`src/rtl/reset_req_gen.sv`:
```
// Watchdog / software reset-request generator: emits a fixed-width, flop-driven
// reset-request pulse followed by a forced-low hold-off window.
module reset_req_gen #(
    parameter int TIMEOUT_W   = 16,
    parameter int PULSE_LEN   = 4,
    parameter int HOLDOFF_LEN = 8
) (
    input  logic                 clk,
    input  logic                 rst_n,
    input  logic                 enable,
    input  logic                 kick,
    input  logic                 sw_req,
    input  logic [TIMEOUT_W-1:0] timeout,
    output logic                 reset_req,
    output logic                 busy,
    output logic [1:0]           cause,
    output logic [7:0]           fire_count
);

    localparam int PH_MAX = (PULSE_LEN > HOLDOFF_LEN) ? PULSE_LEN : HOLDOFF_LEN;
    localparam int PH_W   = (PH_MAX < 2) ? 1 : $clog2(PH_MAX);

    typedef enum logic [1:0] {
        ST_IDLE,
        ST_ARMED,
        ST_PULSE,
        ST_HOLDOFF
    } state_t;

    state_t               r_state;
    state_t               w_state_next;
    logic [TIMEOUT_W-1:0] r_count;
    logic [TIMEOUT_W-1:0] w_count_next;
    logic [PH_W-1:0]      r_phase;
    logic [PH_W-1:0]      w_phase_next;
    logic [1:0]           r_cause;
    logic [1:0]           w_cause_next;
    logic [7:0]           r_fire_count;
    logic                 r_reset_req;
    logic                 r_busy;
    logic                 w_expired;
    logic                 w_enter_pulse;

    // A zero timeout disables the watchdog, so an empty counter only counts with a live period.
    assign w_expired     = (r_count == '0) && (timeout != '0);
    assign w_enter_pulse = (w_state_next == ST_PULSE) && (r_state != ST_PULSE);

    always_comb begin
        w_state_next = r_state;
        w_count_next = r_count;
        w_phase_next = r_phase;
        w_cause_next = r_cause;
        unique case (r_state)
            ST_IDLE: begin
                if (sw_req) begin
                    w_state_next = ST_PULSE;
                    w_phase_next = '0;
                    w_cause_next = 2'b01;
                end else if (enable) begin
                    w_state_next = ST_ARMED;
                    w_count_next = timeout;
                end
            end
            ST_ARMED: begin
                if (!enable) begin
                    w_state_next = ST_IDLE;
                end else if (sw_req) begin
                    w_state_next = ST_PULSE;
                    w_phase_next = '0;
                    w_cause_next = w_expired ? 2'b11 : 2'b01;
                end else if (kick) begin
                    w_count_next = timeout;
                end else if (w_expired) begin
                    w_state_next = ST_PULSE;
                    w_phase_next = '0;
                    w_cause_next = 2'b10;
                end else if (r_count != '0) begin
                    w_count_next = r_count - TIMEOUT_W'(1);
                end
            end
            ST_PULSE: begin
                if (r_phase == PH_W'(PULSE_LEN - 1)) begin
                    w_state_next = ST_HOLDOFF;
                    w_phase_next = '0;
                end else begin
                    w_phase_next = r_phase + PH_W'(1);
                end
            end
            ST_HOLDOFF: begin
                if (r_phase == PH_W'(HOLDOFF_LEN - 1)) begin
                    w_phase_next = '0;
                    if (enable) begin
                        w_state_next = ST_ARMED;
                        w_count_next = timeout;
                    end else begin
                        w_state_next = ST_IDLE;
                    end
                end else begin
                    w_phase_next = r_phase + PH_W'(1);
                end
            end
            default: begin
                w_state_next = ST_IDLE;
            end
        endcase
    end

    // Outputs are registered from the next state so they change on the same edge as the state.
    always_ff @(posedge clk) begin
        if (!rst_n) begin
            r_state      <= ST_IDLE;
            r_count      <= '0;
            r_phase      <= '0;
            r_cause      <= 2'b00;
            r_fire_count <= 8'd0;
            r_reset_req  <= 1'b0;
            r_busy       <= 1'b0;
        end else begin
            r_state     <= w_state_next;
            r_count     <= w_count_next;
            r_phase     <= w_phase_next;
            r_cause     <= w_cause_next;
            r_reset_req <= (w_state_next == ST_PULSE);
            r_busy      <= (w_state_next == ST_PULSE) || (w_state_next == ST_HOLDOFF);
            if (w_enter_pulse && (r_fire_count != 8'hFF)) begin
                r_fire_count <= r_fire_count + 8'd1;
            end
        end
    end

    assign reset_req  = r_reset_req;
    assign busy       = r_busy;
    assign cause      = r_cause;
    assign fire_count = r_fire_count;

endmodule

```
`config.mk`:
```
export PLATFORM = asap7
export DESIGN_NAME = reset_req_gen
export DESIGN_NICKNAME = d
export VERILOG_FILES = /design/src/rtl/reset_req_gen.sv
export SDC_FILE = /design/constraint.sdc
export NUM_CORES = 1
export LEC_CHECK = 0
export ABC_AREA = 1
export BUFFER_PORTS_ARGS = -buffer_cell BUFx2_ASAP7_75t_R
export CAP_MARGIN = 30
export CORE_MARGIN = 0.5
export CORE_UTILIZATION = 50
export CORNER = WC
export DETAILED_ROUTE_END_ITERATION = 7
export PLACE_DENSITY = 0.72
export SETUP_SLACK_MARGIN = 5.0
export SLEW_MARGIN = 25
export SYNTH_ARGS = -nofsm -noshare
export SYNTH_HDL_FRONTEND = slang
export SYNTH_SLANG_ARGS = --single-unit
export TNS_END_PERCENT = 100
```
`constraint.sdc`:
```
# times in ps, capacitances in fF
create_clock -name clk -period 510 [get_ports clk]
set_clock_uncertainty 10 [all_clocks]
set_input_delay 0 -clock clk [delete_from_list [all_inputs] [get_ports clk]]
set_output_delay 0 -clock clk [all_outputs]
set_load 10 [all_outputs]
```
After elaboration in Yosys (flattened, before gate mapping)
Index checks and enable logic that the tools add are counted.
{"block": "totals", "ff_bits": 33, "latchBits": 0, "mem_bits_rw": 0, "rom_bits": 0, "out_inout_bits": 12, "word_cells": 75, "mem_count": 0}
{"block": "classes", "addsub": 3, "n_mul": 0, "div": 0, "magnitude_cmp": 0, "eq_ne": 18, "shift": 0, "n_mux": 34, "bitwise": 0, "reduce_logical": 13}
{"cell": "two-way mux 16 bit", "n": 8}
{"cell": "case mux 16 bit (3 select lines)", "n": 1}
{"cell": "nonzero test 16 bit", "n": 2}
{"cell": "two-way mux 2 bit", "n": 14}
{"cell": "two-way mux 3 bit", "n": 7}
{"cell": "zero test 16 bit", "n": 1}
{"cell": "subtractor 16 x 1 -> 16 bit, second input constant", "n": 1}
{"cell": "inequality test 2 bit, second input constant", "n": 6}
{"cell": "inequality test 3 bit, second input constant", "n": 4}
{"cell": "case mux 3 bit (4 select lines)", "n": 1}
{"cell": "adder 8 x 1 -> 8 bit, second input constant", "n": 1}
{"cell": "equality test 2 bit, second input constant", "n": 4}
{"cell": "inequality test 8 bit, second input constant", "n": 1}
{"cell": "case mux 2 bit (4 select lines)", "n": 1}
{"cell": "AND reduction 7 bit", "n": 1}
{"cell": "AND reduction 5 bit", "n": 1}
{"cell": "case mux 2 bit (2 select lines)", "n": 1}
{"cell": "AND reduction 4 bit", "n": 1}
{"cell": "adder 3 x 1 -> 3 bit, second input constant", "n": 1}
{"cell": "equality test 3 x 2 -> 1 bit, second input constant", "n": 1}
{"cell": "equality test 3 bit, second input constant", "n": 1}
{"cell": "logical AND 1 bit", "n": 3}
{"cell": "nonzero test 3 bit", "n": 1}
{"cell": "equality test 2 x 1 -> 1 bit, second input constant", "n": 1}
{"cell": "4 further kinds", "n": 4}

Logic depth before layout (Yosys ltp)
Gate-level depths: netlist of the first run.
{"block": "depth", "depth_word": 10, "mapped_depth": 11, "depth_no_buf": 10}

Worst setup path after synthesis of the first run
Ideal clock, no wire load.
{"block": "synth_timing", "path_kind": "reg2reg", "startpoint": "reg r_count[12]", "endpoint": "reg r_fire_count[0] (netlist: fire_count[0])", "setup_ps": 29.8, "arrival_time_ps": 411.7, "required_time_ps": 470.2, "slack_ps": 58.5, "path_stages_with_launch": 11, "path_buffers": 1, "synth_period_minus_slack_ps": 451.5, "path_cell_list": "DFFHQNx1 > NAND2x1 > NOR2x1 > NAND2x1 > NOR2x2 > NAND3x2 > AOI21x1 > NAND3x1 > BUFx6f > OAI21x1 > NOR2x2"}
{"block": "synth_between", "elab_chain_len": 10}
{"item": "from (decl)", "line_no": "32", "source": "logic [TIMEOUT_W-1:0] r_count;"}
{"item": "from (signal assigned)", "line_no": "120", "source": "r_count <= w_count_next;"}
{"item": "zero test 16 bit", "line_no": "45", "source": "assign w_expired = (r_count == '0) && (timeout != '0);"}
{"item": "logical AND 1 bit", "line_no": "45"}
{"item": "two-way mux 2 bit", "line_no": "73", "source": "end else if (w_expired) begin"}
{"item": "two-way mux 2 bit", "line_no": "71", "source": "end else if (kick) begin"}
{"item": "two-way mux 2 bit", "line_no": "67", "source": "end else if (sw_req) begin"}
{"item": "two-way mux 2 bit", "line_no": "65", "source": "if (!enable) begin"}
{"item": "case mux 2 bit (4 select lines)", "line_no": "53", "source": "unique case (r_state)"}
{"item": "equality test 2 bit", "line_no": "46", "source": "assign w_enter_pulse = (w_state_next == ST_PULSE) && (r_state != ST_PULSE);"}
{"item": "logical AND 1 bit", "line_no": "46"}
{"item": "logical AND 1 bit", "line_no": "125", "source": "if (w_enter_pulse && (r_fire_count != 8'hFF)) begin"}
{"item": "to (signal assigned)", "line_no": "126", "source": "r_fire_count <= r_fire_count + 8'd1;"}
{"item": "to (decl)", "line_no": "38", "source": "logic [7:0] r_fire_count;"}
Every way passes these cells.
A chain may end at the register's enable or synchronous reset.

Worst setup path in the final report of the first run
{"block": "layout_timing", "startpoint": "reg r_count[14]", "endpoint": "reg r_count[13]"}
{"block": "layout_between", "elab_chain_len": 4}
{"item": "zero test 16 bit", "line_no": "45"}
{"item": "logical AND 1 bit", "line_no": "45"}
{"item": "inequality test 3 bit (no line)"}
{"item": "AND reduction 7 bit (no line) *"}
Every way passes the cells marked *; elsewhere a longest branch is shown, timed or not.

==> results.md, run 1 <==
* Outcome: complete, no violations
* Remaining global-route overflow at 0
* CORE AREA at 66.5 um2
* Synth Instances at 281
* Total Power at 0.197 mW
* Die area at 85.9 um2
* Slew margin rel. at 0.544
* Rows at 30
* Mean Syn Cell Area at 0.122 um2
* Final worst-path setup slack at 23.7 ps
* Crit path kind: reg -> reg
* GR Util All Layers at 0.0895
* Max_cap viols at 0
* Largest net degree at the start of global routing at 18
* Worst-Margin Slew at 146 ps
* Pleak at 507 nW
* IO Count at 33
* RD Place Congestion at 0.562
* Pre-Repair DR Iteration Count at 3
* Commonest cells after routing, fill and taps aside: 86 x BUFx2, 33 x NOR2x1, 32 x DFFHQNx1
* Slew Viols, Final at 0
* Fill count at 359
* Avg WL per Cell at 1.38 um
* Pwr/cell area at 4650 nW/um2
* CP required at 562 ps
* Clk sinks at 32
* Fin crit share at 0.954
* # setup viols final at 0
* Unique cell type count in the Yosys netlist at 33
* RSZ-0062 raised after global routing: false
* CTS root buf: BUFx2
* Die height at 9.27 um
* DR DRC count at 0
* Synth warnings at 1
* CP endpoint kind: register
* Worst skew pair latency at 80 ps
* Placed insts at 373
* Setup WS pre-CTS at 46.5 ps
* Non-filler instance count after layout at 424
* Post-route minimum period at 486 ps
* Cts bufs inserted at 5
* Syn nets at 302
* Worst hold path class: in -> reg
* DP HPWL at 433 um
* Sequential fraction of the synthesis area at 0.273
* Post-Route Setup TNS at 0 ps
* Most common cell after layout, fill and taps aside: BUFx2
* H-tree depth at 2
* Clock Path Buffers at 2
* Die Span X at 9.27 um
* Initial drt markers at 16
* P&R area growth vs syn at 23.8%
* Mapped Area at 34.2 um2
* Via count at 2,497
* Vias in the first global route at 2,409
* CP Launch Type: register
* Global-route wire length before repair at 1020 um
* Routed Antenna Nets at 0
* CTS tree: built
* Multi-input logic area at 21.8 um2
* Starting Density at 0.514
* Layout cell share with drive strength beyond 1 at 0.445
* Critical Path AT at 538 ps
* FF+latch area at 9.33 um2
* Routed Wire Length at 585 um
* Worst VDD drop at 1.39 mV
* N_diodes at 0
* FF+latch count, synth at 32
* Final #Nets at 384
* IO buf count at 32
* Clock-pin slew on the worst setup and hold paths at 55 ps
* CP Max Fanout at 11
* Via-per-instance ratio at 5.89
* Fmax at 2060 MHz
* Final Hold Vio Count at 0
[stage by stage]
stage,hold WS (ps),utilization,area [um2]
floorplan,1.28,-,34.2
global placement,33.7,0.568,37.8
detailed placement,34.1,0.568,37.8
CTS,0.492,0.632,42.0
global route,2.57,0.637,42.4
finish,3.82,0.637,42.4
[timing repair]
action,4_1_cts,5_1_grt
gates resized for setup,0,3
setup buffers,0,2
endpoints found under the hold margin,28,1
endpoints found under the setup margin,0,3
hold buffers,40,1
[worst max-delay path, cell delays in order, from the launching register on]
cell,delay [ps]
DFFHQNx1,114
NAND2x2,32
NOR2x1,29
NAND2x1,33
NOR2x2,31
AND2x4,36
NOR2x2,31
INVx2,43
NOR2x1,35
OAI21x1,22
AOI21x1,23
BUFx2,29
[metal layers]
metal  vias up  part of all wire  global-route usage  wire [um]
M4          20             0.070              0.0246         41
M5           0             0.021              0.0192         12
M7           -                 0                   0          0
M3         102              0.48               0.178        280
M2        1299              0.43               0.211        250
M1        1076                 -                   -          -
M6           0                 0                   0          0
[final cells by class]
cell class	count	area share
clock inverter	1	0.00241
timing repair buffer	85	0.148
multi-input combinational	200	0.515
sequential	32	0.220
tap	60	0.0413
inverter	39	0.0444
clock buffer	7	0.0293
[cells in the mapped netlist]
library cell,count,area [um2]
NOR2x1,33,2.89
DFFHQNx1,32,9.33
INVx1,31,1.36
NAND2x1,27,2.36
OA21x2,21,2.14
AOI21x1,20,2.33
AND3x1,12,1.05
OAI21x1,12,1.40
AND2x2,11,0.962
AO21x1,11,0.962
NOR2x2,8,1.17
INVx2,7,0.408
XOR2x2,6,0.962
AND2x4,5,0.729
AOI211x1,5,0.875
NAND3x1,5,0.802
OR3x1,5,0.437
BUFx6f,4,0.583
NAND2x2,4,0.583
BUFx3,3,0.262
OAI22x1,3,0.437
AO22x1,2,0.262
BUFx2,2,0.146
NOR3x1,2,0.321
OR2x2,2,0.175
AND4x1,1,0.102
AND4x2,1,0.117
AND5x1,1,0.117
AOI22x1,1,0.146
BUFx12f,1,0.262
INVx6,1,0.117
NAND3x2,1,0.292
OA211x2,1,0.117
[state kept, by name, summed over array words and instances, names as in the netlist]
name	count
reset_req	1
r_phase	3
fire_count	8
r_state	2
cause	2
r_count	16
[cells by family (layout without fill, tap and decap cells)]
logic type	after synthesis	after routing	share of synthesized area
simple gates	118	118	0.354
compound gates	76	76	0.254
buf+inv	49	132	0.0916
flops	32	32	0.273
xor+xnor	6	6	0.0281
[where the power goes]
part | total, mW | internal [mW] | switching, mW
clock network | 0.0631 | 0.0396 | 0.0234
logic | 0.0648 | 0.0274 | 0.0370
registers | 0.0689 | 0.0643 | 0.00451
[final timing paths]
| kind | endpoint | slack, ps | depth (start not counted) | from |
|---|---|---|---|---|
| hold / removal | r_count[14] | 4 | 5 | timeout[14] |
| setup / recovery | r_count[13] | 24 | 11 | r_count[14] |
| hold reg to reg | cause[0] | 68 | 1 | cause[0] |
| setup reg to reg | r_count[13] | 24 | 11 | r_count[14] |
Note: power is estimated with default switching activity, not from simulation.
==> run 2: changes to the inputs <==
--- a/config.mk
+++ b/config.mk
@@ -5,13 +5,13 @@
 export SDC_FILE = /design/constraint.sdc
 export NUM_CORES = 1
 export LEC_CHECK = 0
-export ABC_AREA = 1
 export BUFFER_PORTS_ARGS = -buffer_cell BUFx2_ASAP7_75t_R
 export CAP_MARGIN = 30
 export CORE_MARGIN = 0.5
 export CORE_UTILIZATION = 50
 export CORNER = WC
 export DETAILED_ROUTE_END_ITERATION = 7
+export HOLD_SLACK_MARGIN = 6.0
 export PLACE_DENSITY = 0.72
 export SETUP_SLACK_MARGIN = 5.0
 export SLEW_MARGIN = 25
==> run 2 against run 1 <==
Hold slack improved by 12 ps. Highest routed layer unchanged. Global-route usage increased by 0.70 points. Register-to-register slack got worse by 5 ps. Cell count decreased by 9.4%. Sequential share of layout area increased by 2.8 points. Cell area decreased by 11%. Critical path depth decreased by 3. Sequential power decreased by 4.8%. Power decreased by 17%. Area after synthesis decreased by 10%. Critical path type unchanged. Core utilization increased by 0.31 points. First-iteration DRC count decreased by 31%.
==> results.md, run 2 <==
* Outcome: complete, no violations
* IO buf count at 32
* # setup viols final at 0
* Seq pwr share at 0.401
* DRT M2 WL at 230 um
* Slowest stage delay, CP at 120 ps
* Pwr/cell area at 4340 nW/um2
* Clock power share at 0.319
* Avg WL per Cell at 1.53 um
* Post-route minimum period at 491 ps
* Mean Syn Cell Area at 0.118 um2
* Starting Density at 0.522
* Via-per-instance ratio at 6.62
* Vias in the first global route at 2,371
* Reg2reg end: r_count[3]
* RSZ-0062 raised after global routing: false
* Worst VDD drop at 1.52 mV
* CP Launch Type: register
* Non-filler instance count after layout at 384
* Combinational power share at 0.279
* Slew Viols, Final at 0
* Biggest register: r_count
* Crit path cell chain: OR5x1 > OAI21x1 > AND2x2 > OA21x2 > BUFx6f > OAI21x1 > AO32x1 > BUFx2
* CORE AREA at 58.8 um2
* Top FF cell, synth: DFFHQNx1
* Crit path top cell by count: OAI21x1
* Sw frac at 0.298
* Global routing usage on M2 at 0.226
* Reg2Reg Depth at 8
* Die Span X at 8.83 um
* Worst hold path class: in -> reg
* Critical Path AT at 559 ps
* Post-synth top area cell: DFFHQNx1
* M3 Use GR at 0.190
* Via count at 2,543
* M4 WL at 45 um
* FF+latch count, synth at 32
* Die area at 78.0 um2
* DP HPWL at 407 um
* DR DRC count at 0
* Fin crit share at 0.962
* Final Hold Vio Count at 0
* Synth Instances at 260
* Largest net degree at the start of global routing at 26
* Clk sinks at 32
* Cts bufs inserted at 5
* Int Power at 0.114 mW
* Routed Wire Length at 588 um
* Count of cells resized by post-cts repair at 0
* Slew margin rel. at 0.369
* Post-Route Setup TNS at 0 ps
* Worst path slowest cell: DFFHQNx1
* Hold Crit Endpoint: r_count[0]
* Layout cell share with drive strength beyond 1 at 0.390
* Largest register FFs at 16
* Unique cell type count in the Yosys netlist at 33
* Placed cell area at 33.5 um2
* Routed Antenna Nets at 0
* Clock Path Buffers at 2
* Max_cap viols at 0
* Most frequent cells after synthesis: 36 x AO21x1, 32 x DFFHQNx1, 30 x INVx1, 23 x AND3x1, 18 x BUFx2
* Syn nets at 281
* Worst skew pair latency at 79 ps
* H-tree depth at 2
* Busiest grt layer: M2
* Pre-Repair DR Iteration Count at 3
* Pleak at 443 nW
* Share of Yosys cell area claimed by the top area cell type at 0.304
* CTS root buf: BUFx2
* Rows at 28
* Async S/R FF share, synth at 0
* Worst-Margin Slew at 202 ps
* P&R area growth vs syn at 22.6%
* Clock-pin slew on the worst setup and hold paths at 51 ps
* CTS tree: built
* Most numerous cell in the Yosys netlist: AO21x1
* WL M3 at 294 um
* M4 usage at 0.0219
* Fmax at 2040 MHz
* CP required at 578 ps
* Sequential fraction of the synthesis area at 0.304
* Hold Startpoint: timeout[0]
* Remaining global-route overflow at 0
* Initial drt markers at 11
* Synth warnings at 1
* Crit path kind: reg -> reg
* N_diodes at 0
* Post-route cell area at 37.6 um2
* Crit. Startpoint: r_state[0]
* Final #Nets at 348
* Die height at 8.83 um
* Hold depth at 4
* Final worst-path setup slack at 19.2 ps
* Switching pwr at 0.0487 mW
* IO Count at 33
* RD Place Congestion at 0.525
* Mapped Area at 30.7 um2
* Commonest cells after routing, fill and taps aside: 86 x BUFx2, 36 x AO21x1, 32 x DFFHQNx1
* Reg2reg setup slack at 19 ps
* GR Util All Layers at 0.0965
* Global-route wire length before repair at 974 um
* Final core utilization at 0.640
* FF-to-FF Start: r_state[0]
* CP Max Fanout at 14
* Placed insts at 334
* Setup WS pre-CTS at 48.5 ps
* CP endpoint kind: register
* Most common cell after layout, fill and taps aside: BUFx2
* Synth area leaders: DFFHQNx1 30%, AO21x1 10%, AND3x1 6.6%
-- run 2: cell types whose count changed after synthesis, moves of 6 or more --
cell / change
AO21x1: +25
NOR2x1: -22
BUFx2: +16
AOI21x1: -14
NAND2x1: -12
OA21x2: -12
AND3x1: +11
NOR2x2: -8
AO32x1: +7
INVx2: -6
XOR2x2: -6
-- run 2: worst max path at each step --
stage	to	cells after the start
2_1_floorplan	r_phase[0]	7
3_3_place_gp	r_phase[0]	6
3_5_place_dp	r_phase[0]	6
4_1_cts	r_count[3]	8
5_1_grt	r_count[3]	8
6_report	r_count[3]	8
-- run 2: power groups by stage --
stage | Sequential [mW] | Clock [mW] | Combinational, mW
finish | 0.0656 | 0.0522 | 0.0457
global route | 0.0659 | 0.0549 | 0.0474
CTS | 0.0658 | 0.0526 | 0.0449
floorplan | 0.0679 | 0 | 0.0358
global placement | 0.0683 | 0 | 0.0404
detailed placement | 0.0683 | 0 | 0.0405
-- run 2: cell families after synthesis --
| logic type | synth area share |
|---|---|
| AND/OR/NAND/NOR | 0.303 |
| AO/OA/AOI/OAI | 0.284 |
| buffers and inverters | 0.110 |
| flip-flops | 0.304 |
-- run 2: repair_timing --
item	in CTS	in global routing
hold buffers	40	0
setup buffers	0	2
endpoints found under the hold margin	29	0
setup endpoints to repair	0	1
-- run 2: final cells by class --
type,instances,area (um2)
timing repair buffer,84,6.23
clock inverter,1,0.0729
multi-input combinational,173,18.0
tap,56,1.63
sequential,32,9.33
fill,325,21.2
inverter,31,1.37
clock buffer,7,1.01
-- run 2: worst max-delay path, delay by kind of cell, from the launching register on --
kind,cells,cell delay (ps)
flops,1,120
simple gates,2,125
buf+inv,2,83
compound gates,4,151
-- run 2: through the flow --
step | hold slack [ps] | total power [mW]
global route | 9.14 | 0.168
global placement | 41.3 | 0.109
detailed placement | 43.4 | 0.109
finish | 16.1 | 0.163
floorplan | 11.7 | 0.104
CTS | 12.4 | 0.163
-- run 2: layer usage --
metal	share of wire	vias to the layer above
M1	-	1045
M2	0.39	1328
M3	0.50	144
M4	0.077	26
M5	0.031	0
M6	0	0
M7	0	-
==> run 3: changes to the inputs <==
--- a/config.mk
+++ b/config.mk
@@ -5,14 +5,14 @@
 export SDC_FILE = /design/constraint.sdc
 export NUM_CORES = 1
 export LEC_CHECK = 0
-export BUFFER_PORTS_ARGS = -buffer_cell BUFx2_ASAP7_75t_R
 export CAP_MARGIN = 30
 export CORE_MARGIN = 0.5
 export CORE_UTILIZATION = 50
 export CORNER = WC
 export DETAILED_ROUTE_END_ITERATION = 7
+export DONT_BUFFER_PORTS = 1
 export HOLD_SLACK_MARGIN = 6.0
-export PLACE_DENSITY = 0.72
+export PLACE_DENSITY = 0.68
 export SETUP_SLACK_MARGIN = 5.0
 export SLEW_MARGIN = 25
 export SYNTH_ARGS = -nofsm -noshare
==> run 3 against run 2 <==
Count of clock-buffer cells in the layout unchanged. Cell area decreased by 1.8%. Critical path depth increased by 1. Via count increased by 0.24%. Flip-flop and latch count unchanged. Largest cell class unchanged. Wire length increased by 3.2%. Sequential power about the same. Clock power decreased by 33%. Combinational power decreased by 2%.
==> results.md, run 3 (synthesized netlist as in run 2, its figures left out) <==
* Global-route wire length before repair at 1010 um
* Remaining global-route overflow at 0
* Fin crit share at 0.967
* Via-per-instance ratio at 6.73
* Int Power at 0.0979 mW
* Fill count at 319
* Setup WS pre-CTS at 24.0 ps
* Crit path kind: reg -> reg
* Largest register FFs at 16
* FF+latch area at 9.33 um2
* Hold depth at 4
* Post-Route Setup TNS at 0 ps
* DRT M2 WL at 221 um
* Clock power share at 0.240
* Pwr/cell area at 3930 nW/um2
* CP required at 577 ps
* N_diodes at 0
* Starting Density at 0.522
* Most common cell after layout, fill and taps aside: BUFx2
* Switching pwr at 0.0470 mW
* Post-route minimum period at 493 ps
* IO buf count at 0
* GR Util All Layers at 0.101
* Vias in the first global route at 2,392
* Fmax at 2030 MHz
* Biggest register: r_count
* Worst-Margin Slew at 167 ps
* Max_cap viols at 0
* Clock-pin slew on the worst setup and hold paths at 51 ps
* Placed insts at 307
* Rows at 28
* Placed cell area at 31.4 um2
* DR DRC count at 0
* Slew Viols, Final at 0
* Combinational power share at 0.308
* Total Power at 0.145 mW
* Reg2Reg Depth at 9
* RD Place Congestion at 0.532
* H-tree depth at 2
* CP endpoint kind: register
* # setup viols final at 0
* DP HPWL at 404 um
* Worst VDD drop at 1.15 mV
* CP Max Fanout at 10
* Avg WL per Cell at 1.60 um
* Via count at 2,549
* Clk sinks at 32
* Slew margin rel. at 0.478
* Crit path cell chain: BUFx2 > OR5x1 > OAI21x1 > AND2x2 > OA21x2 > BUFx4f > OAI21x1 > AO32x1 > BUFx2
* Slowest stage delay, CP at 96 ps
* CORE AREA at 58.8 um2
* Non-filler instance count after layout at 379
* Sw frac at 0.323
* FF-to-FF Start: r_state[0]
* Critical Path AT at 560 ps
* Final worst-path setup slack at 17.0 ps
* Largest net degree at the start of global routing at 29
* Crit. Startpoint: r_state[0]
* Reg2reg end: r_count[7]
* RSZ-0062 raised after global routing: true
* Clock Path Buffers at 2
* Routed Wire Length at 607 um
* P&R area growth vs syn at 20.4%
* Worst path slowest cell: DFFHQNx1
* Multi-input logic area at 18.0 um2
* Layout cell share with drive strength beyond 1 at 0.384
* Commonest cells after routing, fill and taps aside: 80 x BUFx2, 35 x AO21x1, 32 x DFFHQNx1
* Pre-Repair DR Iteration Count at 4
* Final Hold Vio Count at 0
* Final #Nets at 343
* Seq pwr share at 0.451
* Hold Crit Endpoint: fire_count[0]
* CP Launch Type: register
* CTS tree: built
* Post-route cell area at 36.9 um2
* Die Span X at 8.83 um
* Die area at 78.0 um2
* CTS root buf: BUFx2
* Worst hold path class: in -> reg
* IO Count at 33
* Hold Startpoint: sw_req
* Final core utilization at 0.628
* M4 WL at 56 um
* Outcome: complete, no violations
* Worst skew pair latency at 77 ps
* Reg2reg setup slack at 17 ps
* Routed Antenna Nets at 0
* Worst hold slack at 6.20 ps
* Initial drt markers at 36
* Die height at 8.83 um
* Pleak at 429 nW
* WL M3 at 309 um
* Cts bufs inserted at 5
run 3: metal layers:
metal	track usage	vias up	share of wire
M4	0.0304	29	0.092
M5	0.0262	0	0.033
M1	-	1035	-
M7	0	-	0
M2	0.223	1345	0.36
M6	0	0	0
M3	0.207	140	0.51
run 3: worst max path at each step:
stage,cells past startpoint,end,slack [ps]
floorplan,7,r_phase[0],21
global placement,6,fire_count[7],29
detailed placement,6,fire_count[5],24
CTS,9,r_count[4],10
global route,9,r_count[4],1
finish,9,r_count[7],17
run 3: worst max-delay path: cells and delay by family (launching register included):
family,cells,cell delay [ps]
flip-flops,1,96
AO/OA/AOI/OAI,4,139
buffers and inverters,3,130
AND/OR/NAND/NOR,2,118
run 3: timing repair:
| item | 4_1_cts | 5_1_grt |
|---|---|---|
| hold buffers | 61 | 0 |
| setup buffers | 0 | 1 |
| gates resized for setup | 0 | 3 |
| hold endpoints to repair | 32 | 0 |
| endpoints found under the setup margin | 0 | 6 |
run 3: power by group through the flow:
stage	Clock (mW)	Combinational, mW	Sequential [mW]
floorplan	0	0.0358	0.0679
global placement	0	0.0362	0.0681
detailed placement	0	0.0364	0.0681
CTS	0.0353	0.0440	0.0656
global route	0.0365	0.0467	0.0658
finish	0.0349	0.0448	0.0656
run 3: area by class of cell:
type | count | area share
Clock buffer | 7 | 0.0162
Inverter | 31 | 0.0371
Multi-Input combinational cell | 173 | 0.487
Sequential cell | 32 | 0.253
Timing Repair Buffer | 79 | 0.161
Clock inverter | 1 | 0.00197
Tap cell | 56 | 0.0442
